--- config.mk ---
export PLATFORM = asap7
export DESIGN_NAME = hazard_unit
export DESIGN_NICKNAME = d
export VERILOG_FILES = /design/src/rtl/types_pkg.sv /design/src/rtl/sat_counter.sv /design/src/rtl/hazard_unit.sv
export SDC_FILE = /design/constraint.sdc
export NUM_CORES = 1
export LEC_CHECK = 0
export BUFFER_PORTS_ARGS = -buffer_cell BUFx4_ASAP7_75t_R
export CAP_MARGIN = 20
export CORE_ASPECT_RATIO = 0.9
export CORE_MARGIN = 1.2
export CORE_UTILIZATION = 43
export CORNER = WC
export CTS_BUF_LIST = BUFx8_ASAP7_75t_R
export DETAILED_ROUTE_END_ITERATION = 16
export PLACE_DENSITY = 0.69
export SYNTH_ARGS = -nofsm -noshare
export SYNTH_HDL_FRONTEND = slang
export SYNTH_SLANG_ARGS = --single-unit
--- constraint.sdc ---
# times in ps, capacitances in fF
create_clock -name clk -period 530 [get_ports clk]
set_input_delay 53 -clock clk [delete_from_list [all_inputs] [get_ports clk]]
set_output_delay 53 -clock clk [all_outputs]
set_load 0.5 [all_outputs]
--- src/rtl/types_pkg.sv ---
// Shared types for the pipeline hazard unit: forwarding selects, memory-wait
// FSM states, and the forwarding-priority helper.
package types_pkg;

    typedef enum logic [1:0] {
        FWD_RF  = 2'b00,
        FWD_WB  = 2'b01,
        FWD_MEM = 2'b10
    } fwd_sel_e;

    typedef enum logic [1:0] {
        MW_IDLE  = 2'd0,
        MW_WAIT  = 2'd1,
        MW_FAULT = 2'd2
    } mw_state_e;

    // Memory stage wins over writeback; x0 is hardwired zero and never forwarded.
    function automatic fwd_sel_e fwd_sel(input logic [4:0] src,
                                         input logic [4:0] rd_m,
                                         input logic [4:0] rd_w,
                                         input logic       wr_m,
                                         input logic       wr_w);
        fwd_sel_e sel;
        sel = FWD_RF;
        if (src != 5'd0 && src == rd_m && wr_m) begin
            sel = FWD_MEM;
        end else if (src != 5'd0 && src == rd_w && wr_w) begin
            sel = FWD_WB;
        end
        return sel;
    endfunction

endpackage

--- src/rtl/sat_counter.sv ---
// Saturating up-counter with synchronous clear; clear wins over increment.
module sat_counter #(
    parameter int W = 32
) (
    input  logic         clk,
    input  logic         rst_n,
    input  logic         inc,
    input  logic         clr,
    output logic [W-1:0] q
);

    logic [W-1:0] cnt_q;
    logic [W-1:0] cnt_d;

    always_comb begin
        cnt_d = cnt_q;
        if (clr) begin
            cnt_d = '0;
        end else if (inc && cnt_q != '1) begin
            cnt_d = cnt_q + W'(1);
        end
    end

    always_ff @(posedge clk or negedge rst_n) begin
        if (!rst_n) begin
            cnt_q <= '0;
        end else begin
            cnt_q <= cnt_d;
        end
    end

    assign q = cnt_q;

endmodule

--- src/rtl/hazard_unit.sv ---
// Hazard unit for the 5-stage pipeline: forwarding, load-use interlock, branch
// flush, memory-wait freeze with timeout fault, and stall/flush counters.
//
// state    | meaning
// MW_IDLE  | no outstanding multi-cycle memory access
// MW_WAIT  | Memory-stage access pending, wait_cnt counts cycles waited
// MW_FAULT | timeout hit; pipeline frozen until reset
module hazard_unit
    import types_pkg::*;
#(
    parameter int MEM_TIMEOUT = 16,
    parameter int CNT_W       = 32
) (
    input  logic             clk,
    input  logic             reset,
    input  logic [4:0]       Rs1D,
    input  logic [4:0]       Rs2D,
    input  logic [4:0]       Rs1E,
    input  logic [4:0]       Rs2E,
    input  logic [4:0]       RdE,
    input  logic [4:0]       RdM,
    input  logic [4:0]       RdW,
    input  logic             ResultSrcE0,
    input  logic             RegWriteM,
    input  logic             RegWriteW,
    input  logic             PCSrcE,
    input  logic             MemReqM,
    input  logic             MemReadyM,
    input  logic             perf_clr,
    output logic             StallF,
    output logic             StallD,
    output logic             StallE,
    output logic             StallM,
    output logic             FlushD,
    output logic             FlushE,
    output logic             FlushW,
    output logic [1:0]       ForwardAE,
    output logic [1:0]       ForwardBE,
    output logic             mem_fault,
    output logic [CNT_W-1:0] stall_cnt,
    output logic [CNT_W-1:0] flush_cnt
);

    localparam int WCW = $clog2(MEM_TIMEOUT + 1);

    mw_state_e      state_q, state_d;
    logic [WCW-1:0] wait_cnt_q, wait_cnt_d;
    logic           mem_stall;
    logic           lw_stall;
    logic           flush_inc;

    assign mem_stall = (MemReqM && !MemReadyM) || (state_q == MW_FAULT);
    assign lw_stall  = ResultSrcE0 && RdE != 5'd0 && (RdE == Rs1D || RdE == Rs2D) && !PCSrcE;
    assign mem_fault = (state_q == MW_FAULT);

    always_comb begin
        state_d    = state_q;
        wait_cnt_d = wait_cnt_q;
        case (state_q)
            MW_IDLE: begin
                if (MemReqM && !MemReadyM) begin
                    state_d    = MW_WAIT;
                    wait_cnt_d = WCW'(1);
                end
            end
            MW_WAIT: begin
                // A dropped request is a protocol error; recover rather than fault.
                if (MemReadyM || !MemReqM) begin
                    state_d    = MW_IDLE;
                    wait_cnt_d = '0;
                end else if (wait_cnt_q == WCW'(MEM_TIMEOUT)) begin
                    state_d = MW_FAULT;
                end else begin
                    wait_cnt_d = wait_cnt_q + WCW'(1);
                end
            end
            MW_FAULT: begin
                state_d = MW_FAULT;
            end
            default: begin
                state_d    = MW_IDLE;
                wait_cnt_d = '0;
            end
        endcase
    end

    always_ff @(posedge clk or negedge reset) begin
        if (!reset) begin
            state_q    <= MW_IDLE;
            wait_cnt_q <= '0;
        end else begin
            state_q    <= state_d;
            wait_cnt_q <= wait_cnt_d;
        end
    end

    always_comb begin
        StallF    = 1'b0;
        StallD    = 1'b0;
        StallE    = 1'b0;
        StallM    = 1'b0;
        FlushD    = 1'b0;
        FlushE    = 1'b0;
        FlushW    = 1'b0;
        ForwardAE = FWD_RF;
        ForwardBE = FWD_RF;
        flush_inc = 1'b0;
        if (!reset) begin
            FlushD = 1'b1;
            FlushE = 1'b1;
            FlushW = 1'b1;
        end else begin
            ForwardAE = fwd_sel(Rs1E, RdM, RdW, RegWriteM, RegWriteW);
            ForwardBE = fwd_sel(Rs2E, RdM, RdW, RegWriteM, RegWriteW);
            // Memory freeze holds E too, so load-use and branch wait until release.
            if (mem_stall) begin
                StallF = 1'b1;
                StallD = 1'b1;
                StallE = 1'b1;
                StallM = 1'b1;
                FlushW = 1'b1;
            end else if (lw_stall) begin
                StallF = 1'b1;
                StallD = 1'b1;
                FlushE = 1'b1;
            end else if (PCSrcE) begin
                FlushD    = 1'b1;
                FlushE    = 1'b1;
                flush_inc = 1'b1;
            end
        end
    end

    sat_counter #(.W(CNT_W)) u_stall_cnt (
        .clk   (clk),
        .rst_n (reset),
        .inc   (StallF),
        .clr   (perf_clr),
        .q     (stall_cnt)
    );

    sat_counter #(.W(CNT_W)) u_flush_cnt (
        .clk   (clk),
        .rst_n (reset),
        .inc   (flush_inc),
        .clr   (perf_clr),
        .q     (flush_cnt)
    );

endmodule
==> impl_metrics.tcl, run 1 <==
set metrics [dict create \
    final_cells 841 \
    diodes 0 \
    die_h_um 14.4 \
    wirelength_um 1600 \
    n_fill_cell 845 \
    clkTransAtPathRegs_ps 23 \
    synthFlopType "DFFASRHQNx1" \
    grt_pass1_wl_um 2580 \
    ys_seq_area_share_pct 39.2 \
    cp_max_fo 6 \
    arrival_ps 555 \
    cts_buffer_depth 2 \
    grt_use_total_pct 8.69 \
    clock_latency_ps 76 \
    p_per_area_nw_per_um2 2350 \
    layout-drive-gt1-share_pct 42.1 \
    rsz0062_at_grt "false" \
    drc 0 \
    finalCritPeriodShare_pct 97.6 \
    async_reset_ff_share_pct 100 \
    outcome "complete, no violations" \
    dp.cells 818 \
    die_w_um 15.7 \
    required_ps 568 \
    initial_utilization_pct 44.7 \
    hold_viol 0 \
    critPathMostFrequentCell "OR4x1" \
    route.vias.total 5751 \
    grt_overflow 0 \
    path_class "reg2reg" \
    min_period_ps 517 \
    fmax_mhz 1930 \
    irDropWorstVdd_uv 1150 \
    drtIter0Drc 111 \
    syn_avg_cell_area_um2 0.134 \
    worstSetupEndpointType "flip-flop" \
    tightest_slew_ps 210 \
    post_drt_via_cell_ratio 6.84 \
    drv_slew 0 \
    slowest_delay_ps 94 \
    cts-buffers-inserted 9 \
    yosysWarnings 1 \
    hpwl_um 1260 \
    ys_ff_latch 71 \
    leakagePower_nw 1200 \
    detail-route-antenna-nets 0 \
    ys_types 32 \
    route.m4.wl_um 177 \
    ioPinCount 120 \
    grt_pass1_vias 5340 \
    gp_congestion 0.557 \
    setup_viol 0 \
    netlist_instances 513 \
    numClockSinks 71 \
    top_layer "M5" \
    rows 43 \
    cts-root-buf "BUFx8" \
    slowest_stage "DFFASRHQNx1" \
    yosys-top-cells-area "DFFASRHQNx1 39%, XNOR2x2 7.2%, OR4x1 5.8%" \
    core_area_um2 154 \
    maxSlewHeadroom_pct 34.3 \
    hp-class "in2async" \
    cts_htree_levels 3 \
    synth_area_um2 68.7 \
    die_area_um2 226 \
    fin_nets 796 \
    avgRoutedWirePerCell_um 1.90 \
    port_buffers 119 \
    area_growth_pct 33.5 \
    synth_area_leader_cell "DFFASRHQNx1" \
    fin_skew_ps 4.37 \
    crit_chain "OR3x1, OR4x1, BUFx2, OR4x1, BUFx3, OR5x1, AOI21x1" \
    cts_tree "built" \
    startpoint_type "flip-flop" \
    wl_m2_um 596 \
    grt_max_degree 56 \
    setup-tns-final_ps 0 \
    drt_pass1_iterations 4 \
    synth_top_area_share_pct 39.2 \
    wl_m3_um 770 \
    drv_cap 0 \
]
-- metrics by stage --
stage / power [mW] / area, um2 / util (%) / hold WS [ps] / setup WS, ps
floorplan: 0.103 / 72.1 / - / 24.8 / -29.5
global placement: 0.118 / 88.6 / 57.7 / 60.6 / 13.6
detailed placement: 0.119 / 88.6 / 57.7 / 60.6 / 6.63
CTS: 0.216 / 90.8 / 59.1 / 1.08 / 2.05
global route: 0.224 / 91.7 / 59.7 / 22.6 / 0.0581
finish: 0.216 / 91.7 / 59.7 / 25.4 / 12.8
-- path summary, 6_finish.rpt --
check                             startpoint                 to  slack, ps  cells past startpoint
setup / recovery            u_stall_cnt.q[8]  u_stall_cnt.q[26]         13                      7
hold / removal                         reset  u_flush_cnt.q[25]         25                      3
setup reg to reg            u_stall_cnt.q[8]  u_stall_cnt.q[26]         13                      7
hold reg to reg            u_flush_cnt.q[31]  u_flush_cnt.q[31]         93                      1
max in group asynchronous              reset  u_stall_cnt.q[19]        372                      4
min in group clk                   MemReadyM         state_q[0]         54                      4
-- worst max-delay path: cells and delay by family (launching register included) --
kind            cells  cell delay [ps]
compound gates      1               22
buf+inv             2               86
flops               1               94
simple gates        4              275
-- registers in the layout, summed over array words and instances, names as in the netlist --
signal and count:
wait_cnt_q 5, u_flush_cnt.q 32, state_q 2, u_stall_cnt.q 32
-- cells in the mapped netlist (6+ instances only) --
cell         count
OR4x1           39
OA211x2         21
AND5x1           8
AND3x1          16
AOI21x1          9
NOR2x1          15
OR3x1           27
AOI211x1         7
NAND2x1         12
OR2x2           14
AND4x1           8
INVx1           84
OR5x1            6
DFFASRHQNx1     71
BUFx2           35
AO21x1          26
OAI21x1         22
OA21x2          27
AND2x2           9
XNOR2x2         31
-- power breakdown --
group | leakage [nW] | internal [mW] | switching, mW | total, mW
sequential | 129 | 0.0714 | 0.00264 | 0.0742
combinational | 1040 | 0.0221 | 0.0208 | 0.0439
clock | 37.7 | 0.0558 | 0.0419 | 0.0977
total | 1200 | 0.149 | 0.0653 | 0.216
-- per-layer routing --
metal | global-route usage, % | up-vias
M1 | - | 2163
M5 | 2.92 | 0
M6 | 0 | 0
M2 | 19.5 | 3172
M4 | 3.58 | 69
M3 | 16.7 | 347
M7 | 0 | -
-- repair_timing --
item | in CTS | in global routing
resized for setup | 0 | 2
setup endpoints to repair | 0 | 13
endpoints found under the hold margin | 8 | 1
hold buffers | 1 | 1
setup buffers | 0 | 7
-- cell usage in the layout, fill, tap and decap left out, drive strengths merged, types with 9 or more instances in the layout --
master | netlist | layout
BUF | 42 | 211
NAND2 | 12 | 12
OA211 | 21 | 21
NOR2 | 15 | 15
OR2 | 14 | 14
OR3 | 28 | 28
AO21 | 26 | 26
AND3 | 18 | 18
OR4 | 39 | 39
DFFASRHQN | 71 | 71
AOI21 | 9 | 9
TIEHI | 1 | 71
OA21 | 27 | 27
OAI21 | 22 | 22
INV | 84 | 87
AND2 | 9 | 9
XNOR2 | 33 | 33
-- logic make-up after synthesis --
| kind of cell | after synthesis | share of synthesized area (%) |
|---|---|---|
| buf+inv | 126 | 10.2 |
| compound gates | 119 | 19.8 |
| simple gates | 163 | 23.0 |
| xor+xnor | 33 | 7.75 |
| flops | 71 | 39.2 |
| other cells | 1 | 0.0637 |
-- layout make-up --
cell class | count | area, um2 | area share, %
inverter | 84 | 3.69 | 4.02
multi-input combinational | 315 | 34.7 | 37.9
sequential | 71 | 26.9 | 29.4
timing repair buffer | 200 | 18.7 | 20.4
clock inverter | 3 | 0.146 | 0.159
tap | 86 | 2.51 | 2.73
tie | 71 | 3.11 | 3.39
clock buffer | 11 | 1.92 | 2.10
Power figures use the tool's default switching activity.
==> run 2: changes to the inputs <==
--- a/config.mk
+++ b/config.mk
@@ -5,7 +5,7 @@
 export SDC_FILE = /design/constraint.sdc
 export NUM_CORES = 1
 export LEC_CHECK = 0
-export BUFFER_PORTS_ARGS = -buffer_cell BUFx4_ASAP7_75t_R
+export BUFFER_PORTS_ARGS = -buffer_cell BUFx3_ASAP7_75t_R
 export CAP_MARGIN = 20
 export CORE_ASPECT_RATIO = 0.9
 export CORE_MARGIN = 1.2
==> run 2 against run 1 <==
Core utilization fell by 0.76 points. Combinational power fell by 2%. Count of clock-buffer cells in the layout did not move. Cell area fell by 1.3%. Non-clock buffer count rose by 6. Critical path depth rose by 1.
==> impl_metrics.tcl, run 2 (same netlist as run 1, synthesis figures left out) <==
set metrics [dict create \
    slowest_delay_ps 93 \
    p_per_area_nw_per_um2 2420 \
    min_period_ps 517 \
    p_clk_share_pct 46.5 \
    drtIter0Drc 125 \
    drt_pass1_iterations 4 \
    grt_max_degree 57 \
    irDropWorstVdd_uv 1310 \
    min_to "u_flush_cnt.q[28]" \
    whs_path_depth 2 \
    cts_tree "built" \
    power_frac_seq_pct 33.8 \
    post-route-util_pct 58.9 \
    critPathMostFrequentCell "OR4x1" \
    gp_congestion 0.562 \
    setup_viol 0 \
    hold_ws_ps 15.8 \
    fin_nets 802 \
    startpoint_type "flip-flop" \
    min-delay-start "perf_clr" \
    grt_pass1_vias 5337 \
    clkTransAtPathRegs_ps 23 \
    fmax_mhz 1930 \
    grt_use_total_pct 8.77 \
    post_drt_via_cell_ratio 6.72 \
    cts_hold_buffers 0 \
    worstSetupEndpointType "flip-flop" \
    intPower_mw 0.150 \
    swShare_pct 31.2 \
    initial_utilization_pct 44.7 \
    detail-route-antenna-nets 0 \
    die_h_um 14.4 \
    core_area_um2 154 \
    hold_viol 0 \
    wirelength_um 1610 \
    outcome "complete, no violations" \
    die_w_um 15.7 \
    grt_overflow 0 \
    cts_buffer_depth 2 \
    slowest_stage "DFFASRHQNx1" \
    grt_pass1_wl_um 2600 \
    arrival_ps 562 \
    drv_slew 0 \
    finalCritPeriodShare_pct 97.6 \
    final_common_cell "BUFx3" \
    p_comb_share_pct 19.7 \
    r2r_slack_ps 13 \
    route.vias.total 5707 \
    port_buffers 119 \
    rr_endpoint "u_stall_cnt.q[23]" \
    numClockSinks 71 \
    crit_chain "OR4x1, BUFx2, OR4x1, OR4x1, BUFx2, NOR2x1, AO21x1, AND3x1" \
    hp-class "in2reg" \
    switchingPower_mw 0.0684 \
    ioPinCount 120 \
    rows 43 \
    worstRegToRegCells 8 \
    diodes 0 \
    cp_max_fo 4 \
    hpwl_um 1280 \
    area_growth_pct 31.8 \
    tightest_slew_ps 169 \
    drc 0 \
    layout-drive-gt1-share_pct 43.0 \
    path_class "reg2reg" \
    cts_htree_levels 3 \
    fin_skew_ps 4.85 \
    clock_latency_ps 77 \
    avgRoutedWirePerCell_um 1.89 \
    required_ps 575 \
    final_cell_mix "121 x BUFx3, 85 x INVx1, 77 x BUFx2" \
    rr_startpoint "u_stall_cnt.q[6]" \
    die_area_um2 226 \
    drv_cap 0 \
    maxSlewHeadroom_pct 47.1 \
    leakagePower_nw 1150 \
    cts-buffers-inserted 9 \
    cts-root-buf "BUFx8" \
]
-- run 2: changes by cell type in the layout (fill, tap and decap cells not counted) --
cell    delta
AO21x1     -1
AO21x2     +1
BUFx10     -1
BUFx2      +9
BUFx3    +115
BUFx4    -119
BUFx6f     +2
INVx3      +2
OR4x1      -1
OR4x2      +1
-- run 2: area by class of cell --
type	count	area, um2
clock buffer	11	1.92
clock inverter	5	0.292
fill	867	63.1
inverter	84	3.69
multi-input combinational	315	34.8
sequential	71	26.9
tap	86	2.51
tie	71	3.11
timing repair buffer	206	17.3
-- run 2: power by group through the flow --
stage | clock network (mW) | registers, mW | logic (mW)
finish | 0.102 | 0.0741 | 0.0431
global route | 0.107 | 0.0743 | 0.0454
CTS | 0.102 | 0.0741 | 0.0425
detailed placement | 0 | 0.0758 | 0.0425
global placement | 0 | 0.0757 | 0.0420
floorplan | 0 | 0.0758 | 0.0271
-- run 2: worst max path at each step --
stage	from	to	slack, ps	depth (start not counted)
global placement	u_stall_cnt.q[8]	u_stall_cnt.q[6]	14	7
finish	u_stall_cnt.q[6]	u_stall_cnt.q[23]	13	8
CTS	u_stall_cnt.q[6]	u_stall_cnt.q[26]	0.8	7
floorplan	u_stall_cnt.q[2]	u_stall_cnt.q[12]	-30	8
detailed placement	u_stall_cnt.q[6]	u_stall_cnt.q[6]	4	7
global route	u_stall_cnt.q[6]	u_stall_cnt.q[23]	-0.3	8
-- run 2: routing by layer --
metal	GRT usage [%]	up-vias	wire, um	part of all wire, %
M5	2.92	0	58	3.6
M6	0	0	0	0
M7	0	-	0	0
M3	17.2	392	767	48
M2	19.2	3070	589	37
M1	-	2177	-	-
M4	3.77	68	192	12
-- run 2: per-stage QoR --
stage	power (mW)	cells	area [um2]	setup TNS, ps	setup WS (ps)
after floorplan	0.103	583	72.1	-361	-29.5
after global placement	0.118	825	87.6	0	13.7
after detailed placement	0.118	825	87.6	0	4.18
after CTS	0.219	841	89.8	0	0.803
after global routing	0.227	849	90.5	-0.288	-0.288
final	0.219	849	90.5	0	12.8
-- run 2: worst max-delay path, delay by kind of cell, from the launching register on --
family / cells / cell delay (ps)
and+or+nand+nor: 5 / 273
AOI/OAI and AO/OA: 1 / 34
DFF: 1 / 93
buffers and inverters: 2 / 84
-- run 2: repair_timing --
item,in CTS,in global routing
setup buffers,0,8
gates resized for setup,0,2
setup endpoints to repair,0,19
==> run 3: changes to the inputs <==
--- a/config.mk
+++ b/config.mk
@@ -13,6 +13,7 @@
 export CORNER = WC
 export CTS_BUF_LIST = BUFx8_ASAP7_75t_R
 export DETAILED_ROUTE_END_ITERATION = 16
+export MAX_ROUTING_LAYER = M5
 export PLACE_DENSITY = 0.69
 export SYNTH_ARGS = -nofsm -noshare
 export SYNTH_HDL_FRONTEND = slang
==> run 3 against run 2 <==
Global-route usage increased by 2.5 points. Sequential power is essentially flat. Clock skew shrank 0.55 ps.
==> impl_metrics.tcl, run 3 (same netlist as run 1, synthesis figures left out) <==
set metrics [dict create \
    outcome "complete, no violations" \
    startpoint_type "flip-flop" \
    grt_use_total_pct 11.3 \
    min_period_ps 517 \
    rsz0062_at_grt "false" \
    cts_htree_levels 3 \
    cts_hold_buffers 0 \
    wirelength_um 1620 \
    ioPinCount 120 \
    cp_max_fo 8 \
    wl_m3_um 782 \
    final_common_cell "BUFx3" \
    tightest_slew_ps 183 \
    setup_viol 0 \
    dp.cells 825 \
    clkTransAtPathRegs_ps 24 \
    detail-route-antenna-nets 0 \
    die_h_um 14.4 \
    intPower_mw 0.141 \
    final_cell_mix "121 x BUFx3, 84 x INVx1, 76 x BUFx2" \
    p_comb_share_pct 20.2 \
    final_cells 847 \
    clock_latency_ps 77 \
    drt_pass1_iterations 4 \
    path_class "reg2reg" \
    slowest_delay_ps 96 \
    fmax_mhz 1930 \
    hp-class "in2reg" \
    drv_cap 0 \
    p_per_area_nw_per_um2 2350 \
    arrival_ps 565 \
    leakagePower_nw 1140 \
    diodes 0 \
    multi_input_area_um2 34.9 \
    drtIter0Drc 163 \
    grt_pass1_wl_um 2580 \
    power_frac_seq_pct 34.9 \
    total_power_mw 0.212 \
    cts-buffers-inserted 9 \
    drv_slew 0 \
    finalCritPeriodShare_pct 97.6 \
    rr_startpoint "u_flush_cnt.q[15]" \
    slowest_stage "DFFASRHQNx1" \
    min_to "u_flush_cnt.q[26]" \
    irDropWorstVdd_uv 1540 \
    swShare_pct 33.0 \
    cts_buffer_depth 2 \
    cts_tree "built" \
    rr_endpoint "u_flush_cnt.q[25]" \
    pre_cts_ws_ps 4.06 \
    post-route-util_pct 58.7 \
    initial_utilization_pct 44.7 \
    post_drt_via_cell_ratio 6.68 \
    wl_m2_um 592 \
    core_area_um2 154 \
    port_buffers 119 \
    required_ps 578 \
    hold_viol 0 \
    hpwl_um 1290 \
    worstRegToRegCells 7 \
    crit_chain "OR3x1, OR4x1, OR4x2, OR4x1, BUFx2, XNOR2x1, AND2x2" \
    drc 0 \
    gp_congestion 0.636 \
    numClockSinks 71 \
    r2r_slack_ps 13 \
    setup-tns-final_ps 0 \
    fin_skew_ps 4.30 \
    route.vias.total 5654 \
    ff_latch_area_um2 26.9 \
    whs_path_depth 2 \
    critPathMostFrequentCell "OR4x1" \
    avgRoutedWirePerCell_um 1.91 \
    cts-root-buf "BUFx8" \
    switchingPower_mw 0.0700 \
    fin_nets 800 \
    maxSlewHeadroom_pct 42.9 \
    grt_overflow 0 \
    rows 43 \
    p_clk_share_pct 44.9 \
    die_area_um2 226 \
    worstSetupEndpointType "flip-flop" \
    worst_slack_ps 12.8 \
    area_growth_pct 31.2 \
    die_w_um 15.7 \
    route.m4.wl_um 186 \
    min-delay-start "perf_clr" \
    layout-drive-gt1-share_pct 42.8 \
    grt_max_degree 57 \
    grt_pass1_vias 5370 \
    n_fill_cell 819 \
]
[run 3: timing repair]
item / in CTS / in global routing
gates resized for setup: 0 / 2
setup endpoints to repair: 0 / 16
setup buffers: 0 / 5
endpoints found under the hold margin: 0 / 0
[run 3: worst max-delay path, delay by kind of cell (launching register included)]
family                 cells  cell delay, ps
AND/OR/NAND/NOR            5             330
flip-flops                 1              96
XOR/XNOR                   1              19
buffers and inverters      1              42
[run 3: per-layer routing]
layer | vias up | part of all wire [%] | track usage, %
M4 | 68 | 11 | 3.53
M3 | 380 | 48 | 17.0
M6 | 0 | 0 | -
M7 | - | 0 | -
M1 | 2175 | - | -
M5 | 0 | 3.8 | 2.70
M2 | 3031 | 36 | 19.4
[run 3: how the worst max path moves through the flow]
stage                 startpoint           endpoint  slack, ps
2_1_floorplan   u_stall_cnt.q[2]  u_stall_cnt.q[12]        -30
3_3_place_gp    u_stall_cnt.q[8]   u_stall_cnt.q[6]         14
3_5_place_dp    u_stall_cnt.q[6]  u_stall_cnt.q[26]          4
4_1_cts         u_stall_cnt.q[6]  u_stall_cnt.q[26]          2
5_1_grt         u_flush_cnt.q[1]  u_flush_cnt.q[19]        0.8
6_report       u_flush_cnt.q[15]  u_flush_cnt.q[25]         13
[run 3: power groups by stage]
stage	logic [mW]	registers [mW]	clock network, mW
after detailed placement	0.0425	0.0758	0
final	0.0429	0.0740	0.0953
after global routing	0.0451	0.0743	0.101
after floorplan	0.0271	0.0758	0
after CTS	0.0426	0.0741	0.0967
after global placement	0.0420	0.0757	0
[run 3: layout make-up]
| cell class | count | share of cell area [%] |
|---|---|---|
| inverters | 84 | 4.09 |
| multi-input cells | 316 | 38.7 |
| clock buffers | 9 | 1.75 |
| well taps | 86 | 2.78 |
| clock inverters | 7 | 0.534 |
| repair buffers | 203 | 18.8 |
| flip-flops and latches | 71 | 29.9 |
| tie cells | 71 | 3.45 |
[run 3: stage by stage]
step / cell area (um2) / hold slack [ps]
after global placement: 87.6 / 91.3
after floorplan: 72.1 / 24.8
after global routing: 90.1 / 13.9
after CTS: 89.6 / 13.8
after detailed placement: 87.6 / 92.8
final: 90.1 / 15.2
